<file path="src/rtl/cfg_arb_pkg.sv">
// cfg_arb_pkg: shared constants, FSM state type and counter helper for the cfg arbiter.
//   OP_READ / OP_WRITE : encoding of the cfg op bit
//   state_e            : arbiter FSM states
//   CNT_W              : width of each per-requester grant counter (stats build only)
//   sat_inc            : saturating increment used by the grant counters
package cfg_arb_pkg;

   localparam logic OP_READ  = 1'b0;
   localparam logic OP_WRITE = 1'b1;
   localparam int   CNT_W    = 16;

   typedef enum logic {ST_IDLE, ST_ISSUE} state_e;

   function automatic logic [CNT_W-1:0] sat_inc(input logic [CNT_W-1:0] v);
      return (v == '1) ? v : v + CNT_W'(1);
   endfunction

endpackage

</file>
<file path="src/rtl/cfg_arb_rr_pick.sv">
// cfg_arb_rr_pick: combinational round-robin picker.
//   elig   in  NUM_REQ  eligible requesters
//   rr_ptr in  PTR_W    highest-priority index this round
//   found  out 1        at least one requester is eligible
//   gnt    out PTR_W    first eligible index searching upward from rr_ptr, mod NUM_REQ
module cfg_arb_rr_pick
   import cfg_arb_pkg::*;
#(
   parameter int NUM_REQ = 2,
   localparam int PTR_W  = $clog2(NUM_REQ)
) (
   input  logic [NUM_REQ-1:0] elig,
   input  logic [PTR_W-1:0]   rr_ptr,
   output logic               found,
   output logic [PTR_W-1:0]   gnt
);

   localparam int SW = PTR_W + 1;

   logic [SW-1:0] idx;

   // Walk from the farthest candidate back towards rr_ptr so the closest
   // eligible index is the last (winning) assignment.
   always_comb begin
      found = 1'b0;
      gnt   = '0;
      idx   = '0;
      for (int k = NUM_REQ - 1; k >= 0; k--) begin
         idx = {1'b0, rr_ptr} + SW'(k);
         if (idx >= SW'(NUM_REQ)) idx = idx - SW'(NUM_REQ);
         if (elig[idx[PTR_W-1:0]]) begin
            found = 1'b1;
            gnt   = idx[PTR_W-1:0];
         end
      end
   end

endmodule

</file>
<file path="src/rtl/cfg_arbiter.sv">
// cfg_arbiter: shares one en/rdy cfg port between NUM_REQ requesters.
// Each requester has a 1-entry request buffer and a 1-entry read-response buffer;
// buffered requests are issued round-robin, one cfg transaction per ISSUE visit.
// Optional feature macro: CFG_ARB_STATS_EN adds grant_cnt (16-bit saturating
// per-requester count of fired cfg transactions).
// Ports:
//   CLK, RST                    clock, synchronous active-high reset
//   req_address/data_in/op/en   per-requester request (slice i = [i*W +: W])
//   req_rdy                     request buffer i empty
//   rsp_en / rsp_data / rsp_rdy per-requester response dequeue / data / full
//   cfg_address/data_in/op/en   to DUT cfg method; cfg_data_out/cfg_rdy from DUT
//   grant_cnt                   (CFG_ARB_STATS_EN only) NUM_REQ x 16-bit grant counters
module cfg_arbiter
   import cfg_arb_pkg::*;
#(
   parameter int NUM_REQ = 2,
   parameter int ADDR_W  = 8,
   parameter int DATA_W  = 32
) (
   input  logic                      CLK,
   input  logic                      RST,
   input  logic [NUM_REQ*ADDR_W-1:0] req_address,
   input  logic [NUM_REQ*DATA_W-1:0] req_data_in,
   input  logic [NUM_REQ-1:0]        req_op,
   input  logic [NUM_REQ-1:0]        req_en,
   output logic [NUM_REQ-1:0]        req_rdy,
   input  logic [NUM_REQ-1:0]        rsp_en,
   output logic [NUM_REQ*DATA_W-1:0] rsp_data,
   output logic [NUM_REQ-1:0]        rsp_rdy,
   output logic [ADDR_W-1:0]         cfg_address,
   output logic [DATA_W-1:0]         cfg_data_in,
   output logic                      cfg_op,
   output logic                      cfg_en,
   input  logic [DATA_W-1:0]         cfg_data_out,
   input  logic                      cfg_rdy
`ifdef CFG_ARB_STATS_EN
   ,
   output logic [NUM_REQ*CNT_W-1:0]  grant_cnt
`endif
);

   localparam int PTR_W = $clog2(NUM_REQ);

   logic [NUM_REQ-1:0]             req_full, req_op_q, rsp_full, elig;
   logic [NUM_REQ-1:0][ADDR_W-1:0] req_addr_q;
   logic [NUM_REQ-1:0][DATA_W-1:0] req_data_q, rsp_data_q;

   state_e           state, state_nxt;
   logic [PTR_W-1:0] gnt_q, rr_ptr, pick_gnt;
   logic             pick_found, launch;

   assign req_rdy  = ~req_full;
   assign rsp_rdy  = rsp_full;
   assign rsp_data = rsp_data_q;

   // A read may only issue into an empty response slot; a slot being dequeued
   // this very cycle counts as empty.
   always_comb begin
      for (int i = 0; i < NUM_REQ; i++)
         elig[i] = req_full[i] && (req_op_q[i] == OP_WRITE || !rsp_full[i] || rsp_en[i]);
   end

   cfg_arb_rr_pick #(.NUM_REQ(NUM_REQ)) u_pick (
      .elig   (elig),
      .rr_ptr (rr_ptr),
      .found  (pick_found),
      .gnt    (pick_gnt)
   );

   // FSM state register
   always_ff @(posedge CLK) begin
      if (RST) state <= ST_IDLE;
      else     state <= state_nxt;
   end

   // FSM next state / outputs
   always_comb begin
      state_nxt = state;
      cfg_en    = 1'b0;
      launch    = 1'b0;
      case (state)
         ST_IDLE: begin
            if (pick_found) begin
               launch    = 1'b1;
               state_nxt = ST_ISSUE;
            end
         end
         ST_ISSUE: begin
            cfg_en = cfg_rdy;
            if (cfg_rdy) state_nxt = ST_IDLE;
         end
         default: state_nxt = ST_IDLE;
      endcase
   end

   // Grant and cfg output registers; cfg_* hold steady for the whole ISSUE stall.
   always_ff @(posedge CLK) begin
      if (RST) begin
         gnt_q       <= '0;
         rr_ptr      <= '0;
         cfg_address <= '0;
         cfg_data_in <= '0;
         cfg_op      <= 1'b0;
      end else begin
         if (launch) begin
            gnt_q       <= pick_gnt;
            cfg_address <= req_addr_q[pick_gnt];
            cfg_data_in <= req_data_q[pick_gnt];
            cfg_op      <= req_op_q[pick_gnt];
         end
         if (cfg_en)
            rr_ptr <= (gnt_q == PTR_W'(NUM_REQ - 1)) ? '0 : gnt_q + PTR_W'(1);
      end
   end

   // Request and response buffers. A request slot is full while its transaction
   // is pending, so capture and fire never hit the same slot in one cycle; the
   // response slot of the granted requester is empty at fire time for the same reason.
   always_ff @(posedge CLK) begin
      if (RST) begin
         req_full   <= '0;
         req_op_q   <= '0;
         req_addr_q <= '0;
         req_data_q <= '0;
         rsp_full   <= '0;
         rsp_data_q <= '0;
      end else begin
         for (int i = 0; i < NUM_REQ; i++) begin
            if (req_en[i] && !req_full[i]) begin
               req_full[i]   <= 1'b1;
               req_op_q[i]   <= req_op[i];
               req_addr_q[i] <= req_address[i*ADDR_W +: ADDR_W];
               req_data_q[i] <= req_data_in[i*DATA_W +: DATA_W];
            end else if (cfg_en && gnt_q == PTR_W'(i)) begin
               req_full[i] <= 1'b0;
            end

            if (cfg_en && gnt_q == PTR_W'(i) && cfg_op == OP_READ) begin
               rsp_full[i]   <= 1'b1;
               rsp_data_q[i] <= cfg_data_out;
            end else if (rsp_en[i] && rsp_full[i]) begin
               rsp_full[i] <= 1'b0;
            end
         end
      end
   end

`ifdef CFG_ARB_STATS_EN
   logic [CNT_W-1:0] grant_q [NUM_REQ];

   always_ff @(posedge CLK) begin
      if (RST) begin
         for (int i = 0; i < NUM_REQ; i++) grant_q[i] <= '0;
      end else if (cfg_en) begin
         grant_q[gnt_q] <= sat_inc(grant_q[gnt_q]);
      end
   end

   for (genvar g = 0; g < NUM_REQ; g++) begin : g_cnt
      assign grant_cnt[g*CNT_W +: CNT_W] = grant_q[g];
   end
`endif

endmodule
</file>
<file path="config.mk">
export PLATFORM = ihp-sg13g2
export DESIGN_NAME = cfg_arbiter
export DESIGN_NICKNAME = d
export VERILOG_FILES = /design/src/rtl/cfg_arb_pkg.sv /design/src/rtl/cfg_arb_rr_pick.sv /design/src/rtl/cfg_arbiter.sv
export SDC_FILE = /design/constraint.sdc
export NUM_CORES = 1
export LEC_CHECK = 0
export BUFFER_PORTS_ARGS = -buffer_cell sg13g2_buf_2
export CAP_MARGIN = 20
export CORE_MARGIN = 22
export CORE_UTILIZATION = 59
export DETAILED_ROUTE_END_ITERATION = 10
export PLACE_DENSITY = 0.95
export SYNTH_ARGS = -nofsm -noshare
export SYNTH_HDL_FRONTEND = slang
export SYNTH_SLANG_ARGS = --single-unit
</file>
<file path="constraint.sdc">
create_clock -name CLK -period 1.8 [get_ports CLK]
set_clock_uncertainty 0.2 [all_clocks]
set_input_delay 0.36 -clock CLK [delete_from_list [all_inputs] [get_ports CLK]]
set_output_delay 0.36 -clock CLK [all_outputs]
set_load 0.02 [all_outputs]
</file>
After elaboration in Yosys (flattened, before gate mapping)
Cells that the tools add are included.
- register bits after elaboration: 194
- logic and storage cells: 83
- $add $sub $neg: 4
- magnitude comparators: 5
- multiplexer cells: 30
- bitwise operators: 4
- reductions and logical operators: 22
- operators by type and width (kind ; count):
    two-way mux 32 bit ; 2
    two-way mux 1 bit ; 25
    two-way mux 8 bit ; 2
    logical AND 1 bit ; 10
    nonzero test 2 bit ; 4
    < comparator 1 x 2 -> 1 bit (second input constant) ; 3
    zero test 1 bit ; 4
    logical OR 1 bit ; 4
    inverter 1 bit ; 3
    adder 1 x 1 -> 2 bit (second input constant) ; 1
    >= comparator 1 x 2 -> 1 bit (second input constant) ; 1
    >= comparator 2 bit (second input constant) ; 1
    inverter 2 bit ; 1
    one-hot mux 1 bit (2 select lines) ; 1
    subtractor 1 bit (second input constant) ; 2
    adder 1 bit (second input constant) ; 1

Logic depth before layout (Yosys ltp)
- depth in word-level cells: 10
- mapped depth: 7
- mapped depth without buffers: 5

Cells and area by module
Synthesis repeated with hierarchy kept, for this count alone.
- cell total of the unflattened synthesis: 873
- area, all modules: 15990.3 um^2
- by module, submodules not included (module ; times used ; cells each ; area each (um^2) ; seq. area each (um^2)):
    cfg_arbiter ; 1 ; 870 ; 15963.1 ; 9503.8
    cfg_arb_rr_pick ; 1 ; 3 ; 27.2 ; 0.0

Worst setup path before layout
No wires, ideal clock.
- path type: input to register
- from: input rsp_en[1]
- to: register cfg_op
- arrival: 1038 ps
- required time: 1467 ps
- setup slack: 428 ps
- stages on the path: 7
- path buffers: 3
- cells stage by stage: nand2b_2 > o21ai_1 > buf_8 > and2_2 > buf_16 > buf_16 > a221oi_1
- word-level cells in the longest chain between the ends: 8
- ends and longest elaborated chain (what ; line ; source):
    start, declared ; cfg_arbiter.sv:27 ; input logic [NUM_REQ-1:0] rsp_en,
    logical OR 1 bit * ; cfg_arbiter.sv:60 ; elig[i] = req_full[i] && (req_op_q[i] == OP_WRITE || !rsp_full[i] || rsp_en[i]);
    logical AND 1 bit * ; cfg_arbiter.sv:60 ;
    two-way mux 1 bit (not written as such) (2 in a row) ; cfg_arb_rr_pick.sv:31 ; if (elig[idx[PTR_W-1:0]]) begin
    two-way mux 1 bit (2 in a row) ; cfg_arb_rr_pick.sv:31 ;
    two-way mux 1 bit, on equally long branches ; cfg_arbiter.sv:109, cfg_arbiter.sv:83 ;
    two-way mux 1 bit, on equally long branches ; cfg_arbiter.sv:109, cfg_arbiter.sv:81 ;
    end signal, assigned ; cfg_arbiter.sv:109 ; cfg_op <= req_op_q[pick_gnt];
    end, declared ; cfg_arbiter.sv:32 ; output logic cfg_op,
Mark *: on every way between the ends. The rest lies on a longest branch, timed or not. The select of a mux whose other input is x is not followed.
A chain may end at the register's enable or synchronous reset.

Final worst setup path
- from: register rsp_full[1] (netlist: rsp_rdy[1])
- to: register cfg_address[1]
- word-level cells in the longest chain between the ends: 10
- ends and longest elaborated chain (what ; line ; source):
    start, declared ; cfg_arbiter.sv:44 ; logic [NUM_REQ-1:0] req_full, req_op_q, rsp_full, elig;
    start signal, assigned ; cfg_arbiter.sv:125 ; rsp_full <= '0;
    start signal, assigned by index ; cfg_arbiter.sv:139 ; rsp_full[i] <= 1'b1;
    start signal, assigned by index ; cfg_arbiter.sv:142 ; rsp_full[i] <= 1'b0;
    zero test 1 bit * ; cfg_arbiter.sv:60 ;
    logical OR 1 bit * (2 in a row) ; cfg_arbiter.sv:60 ;
    logical AND 1 bit * ; cfg_arbiter.sv:60 ;
    two-way mux 1 bit (not written as such) (2 in a row) ; cfg_arb_rr_pick.sv:31 ;
    two-way mux 1 bit (2 in a row) ; cfg_arb_rr_pick.sv:31 ;
    two-way mux 8 bit (not written as such) or two-way mux 1 bit (tied branches) ; cfg_arbiter.sv:107, cfg_arbiter.sv:83 ;
    two-way mux 8 bit (not written as such) or two-way mux 1 bit (tied branches) ; cfg_arbiter.sv:107, cfg_arbiter.sv:81 ;
    end signal, assigned ; cfg_arbiter.sv:107 ; cfg_address <= req_addr_q[pick_gnt];
    end, declared ; cfg_arbiter.sv:30 ; output logic [ADDR_W-1:0] cfg_address,
Marked as above.

==> reports/qor.yml <==
routing:
  wl_per_cell_um: 30.5
  initialDrtViolationCount: 962
  detailroute.via_count: 10299
  via_density: 6.15
  dr.pass1.iters: 5
  drt.antenna.violating_nets: 0
  remaining_drc_errors: 0
  routed_wl_um: 51100
critical_path:
  crit_arrival_ns: 1.60
  path_class: "reg -> reg"
  worst_r2r_src: "rsp_rdy[1]"
  cpLargestDelayFamily: "compound AO/OA/AOI/OAI gates"
  crit_path_start_kind: "flop"
  rrSetupSlack_ns: 0.20
  crit_required_ns: 1.80
  reg2reg_depth: 6
  worstPathBufferInverterCount: 2
  critical_path.cell_chain: "nand2b_2, o21ai_1, buf_1, buf_1, a22oi_1, a221oi_1"
  critical_path.reg2reg.endpoint: "cfg_address[1]"
  max_incr_delay_on_cp_ns: 0.23
  crit_slowest_cell: "buf_1"
  critical_path.most_common_cell: "buf_1"
  end_kind: "flop"
  critical_path_peak_fanout: 8
sta:
  fin_crit_ns: 1.60
  timing.fmax_mhz: 623
  grt_setup_unrepaired: "no"
  finalCritPeriodShare: 0.892
  worst_hold_slack_ns: 0.0535
  fanout_violations: 1
  relSlewSlack: 0.882
  timing.final.setup_violations: 0
  worst-slew-pin-transition_ns: 0.295
  timing.final.hold_violations: 0
  final_max_tran_viols: 0
  final.setup.tns_ns: 0
placed_design:
  detailed_place_hpwl_um: 33200
  io_buffers: 230
  dpl_cell_area_sq_um: 20800
  finalWeightedCongestion: 0.589
clock_network:
  clock_tree_from_tritoncts: "done"
  clkLatencyLatePin_ns: 0.38
  clock_pin_slew_worst_setup_and_hold_paths_ns: 0.03
  clock_path_buffers: 3
  numCtsBuffers: 49
  cts-resized-gates: 0
  cts.sinks: 194
  htreeDepth: 5
  cts_root_buf: "buf_8"
synthesis:
  synth.area.top_cells: "dfrbpq_1 (55%), nand2_1 (13%), a21oi_1 (9.0%)"
  synthesis.area_per_instance_sq_um: 16.9
  post_synth_most_frequent_cells: "nand2_1 (314), dfrbpq_1 (194), a21oi_1 (172), inv_1 (48), o21ai_1 (47)"
  cell_with_the_most_instances_after_synthesis: "nand2_1"
  synth_top_area_share: 0.550
  seq_area_frac_synth: 0.550
  synth.distinct_cells: 27
  synth_top_cell_by_area: "dfrbpq_1"
  yosysWarnings: 1
  count_of_state_elements_after_synthesis: 194
  syn_area_sq_um: 17300
  synth_cells: 1023
  yosys_most_used_dff: "dfrbpq_1"
pwr:
  switching_share: 0.196
  p_per_area_nw_per_um2: 484
  internal-power_uw: 9380
  share_comb_of_total_power: 0.113
  p_leak_uw: 0.538
  share_seq_of_total_power: 0.540
  ir_drop_worst_vdd_v: 0.0145
  p_clk_frac: 0.346
  net-switching-power_uw: 2290
global_route:
  grt_pass1_wl_um: 75400
  antenna_found_initial: 0
  largest_net_degree_at_the_start_of_global_routing: 17
  grt_overflow_total: 0
  grt_use_metal2: 0.388
  grtUsagemetal4: 0.0260
  track_usage: 0.146
  top_usage_layer: "Metal2"
  grt.metal3_usage: 0.198
  first_global_vias: 9855
die:
  tapcell.inserted: 0
  effective_utilization_at_floorplan: 0.594
  floorplan.core_area_sq_um: 29100
  rows: 45
  die_width_um: 215
  boundaryPins: 231
  dieHeight_um: 215
  floorplan.die_area_sq_um: 46300
layout:
  num-fill-cells: 910
  insertedDiodeCount: 0
  final_nets: 1796
  postLayoutCellArea_sq_um: 24100
  areaGrowthSynthToFinish_pct: 39.6
  drive_above_1_share: 0.213
hold_path:
  min_path_cells: 3
  min_from: "cfg_rdy"
  min_path_type: "in -> reg"
  hold_path_end: "state"
status:
  run_status: "complete, but fails checks"
  failed_checks: "max-fanout violations"
flow_run:
  max-cap-violations: 0
==> how the worst max path moves through the flow <==
stage | start | end | slack, ns | cells past startpoint
after global routing | rsp_rdy[1] | cfg_address[1] | 0.13 | 6
after floorplan | rsp_en[1] | cfg_op | 0.43 | 7
after global placement | rsp_en[1] | cfg_data_in[6] | 0.16 | 7
after detailed placement | rsp_en[1] | cfg_data_in[27] | 0.10 | 7
after CTS | state | cfg_en | 0.28 | 3
final | rsp_rdy[1] | cfg_address[1] | 0.20 | 6
==> sequential cells by signal, indices dropped and copies added (netlist names) <==
name and cells:
req_data_q 64, rr_ptr 1, req_op_q 2, rsp_rdy 2, rsp_data 64, req_full 2, state 1, cfg_data_in 32
cfg_op 1, req_addr_q 16, gnt_q 1, cfg_address 8
==> repair_timing <==
item,4_1_cts,5_1_grt
hold buffers,113,0
setup buffers,0,0
hold endpoints to repair,144,0
==> worst reg2reg max path, delay by kind of cell (launching register included) <==
family | cells | stage delay (ns)
flip-flops | 1 | 0.21
AO/OA/AOI/OAI | 3 | 0.53
buffers and inverters | 2 | 0.40
AND/OR/NAND/NOR | 1 | 0.10
==> placed cells by master, fill, tap and decap left out, types with 3 or more instances in the layout <==
cell,netlist,final
a21oi_1,172,172
tiehi,1,194
nand2_2,21,21
nor2_1,3,3
buf_16,5,16
nand3_1,5,5
a22oi_1,40,40
o21ai_1,47,47
buf_8,25,44
nor2b_1,5,5
a221oi_1,41,41
dfrbpq_1,194,194
buf_1,40,135
a21oi_2,21,21
nand2_1,314,314
inv_1,48,50
dlygate4sd3_1,0,113
buf_2,21,246
==> per-stage QoR <==
step	utilization	power [uW]	worst slack [ns]	instances
2_1_floorplan	-	7060	0.428	1216
3_3_place_gp	0.714	7380	0.164	1511
3_5_place_dp	0.714	7430	0.104	1511
4_1_cts	0.830	11500	0.277	1675
5_1_grt	0.830	12000	0.129	1675
6_report	0.830	11700	0.195	1675
==> kinds of logic (layout without fill, tap and decap cells) <==
group	Yosys count	after routing	synth area share
AO/OA/AOI/OAI	322	322	0.193
buffers and inverters	147	606	0.0969
flip-flops	194	194	0.550
other	1	194	0.000420
AND/OR/NAND/NOR	359	359	0.160
==> cell type report <==
type | instances | area [sq um] | share of cell area
Clock buffer | 49 | 1500 | 0.0623
Inverter | 48 | 261 | 0.0108
Sequential cell | 194 | 9500 | 0.394
Timing Repair Buffer | 507 | 5350 | 0.222
Clock inverter | 2 | 10.9 | 0.000451
Tie cell | 194 | 1410 | 0.0584
Multi-Input combinational cell | 681 | 6090 | 0.252
==> power by group through the flow <==
stage	Sequential, uW	Combinational, uW	Clock (uW)
after global placement	6340	1040	0
final	6310	1320	4050
after CTS	6300	1250	3980
after global routing	6320	1420	4230
after detailed placement	6350	1080	0
after floorplan	6390	668	0
==> metal layers <==
layer | vias to the layer above | wire length (um)
Metal1 | 4715 | -
Metal2 | 4852 | 25800
Metal3 | 715 | 20000
Metal4 | 17 | 5230
Metal5 | - | 55
Note: power is estimated with default switching activity, not from simulation.
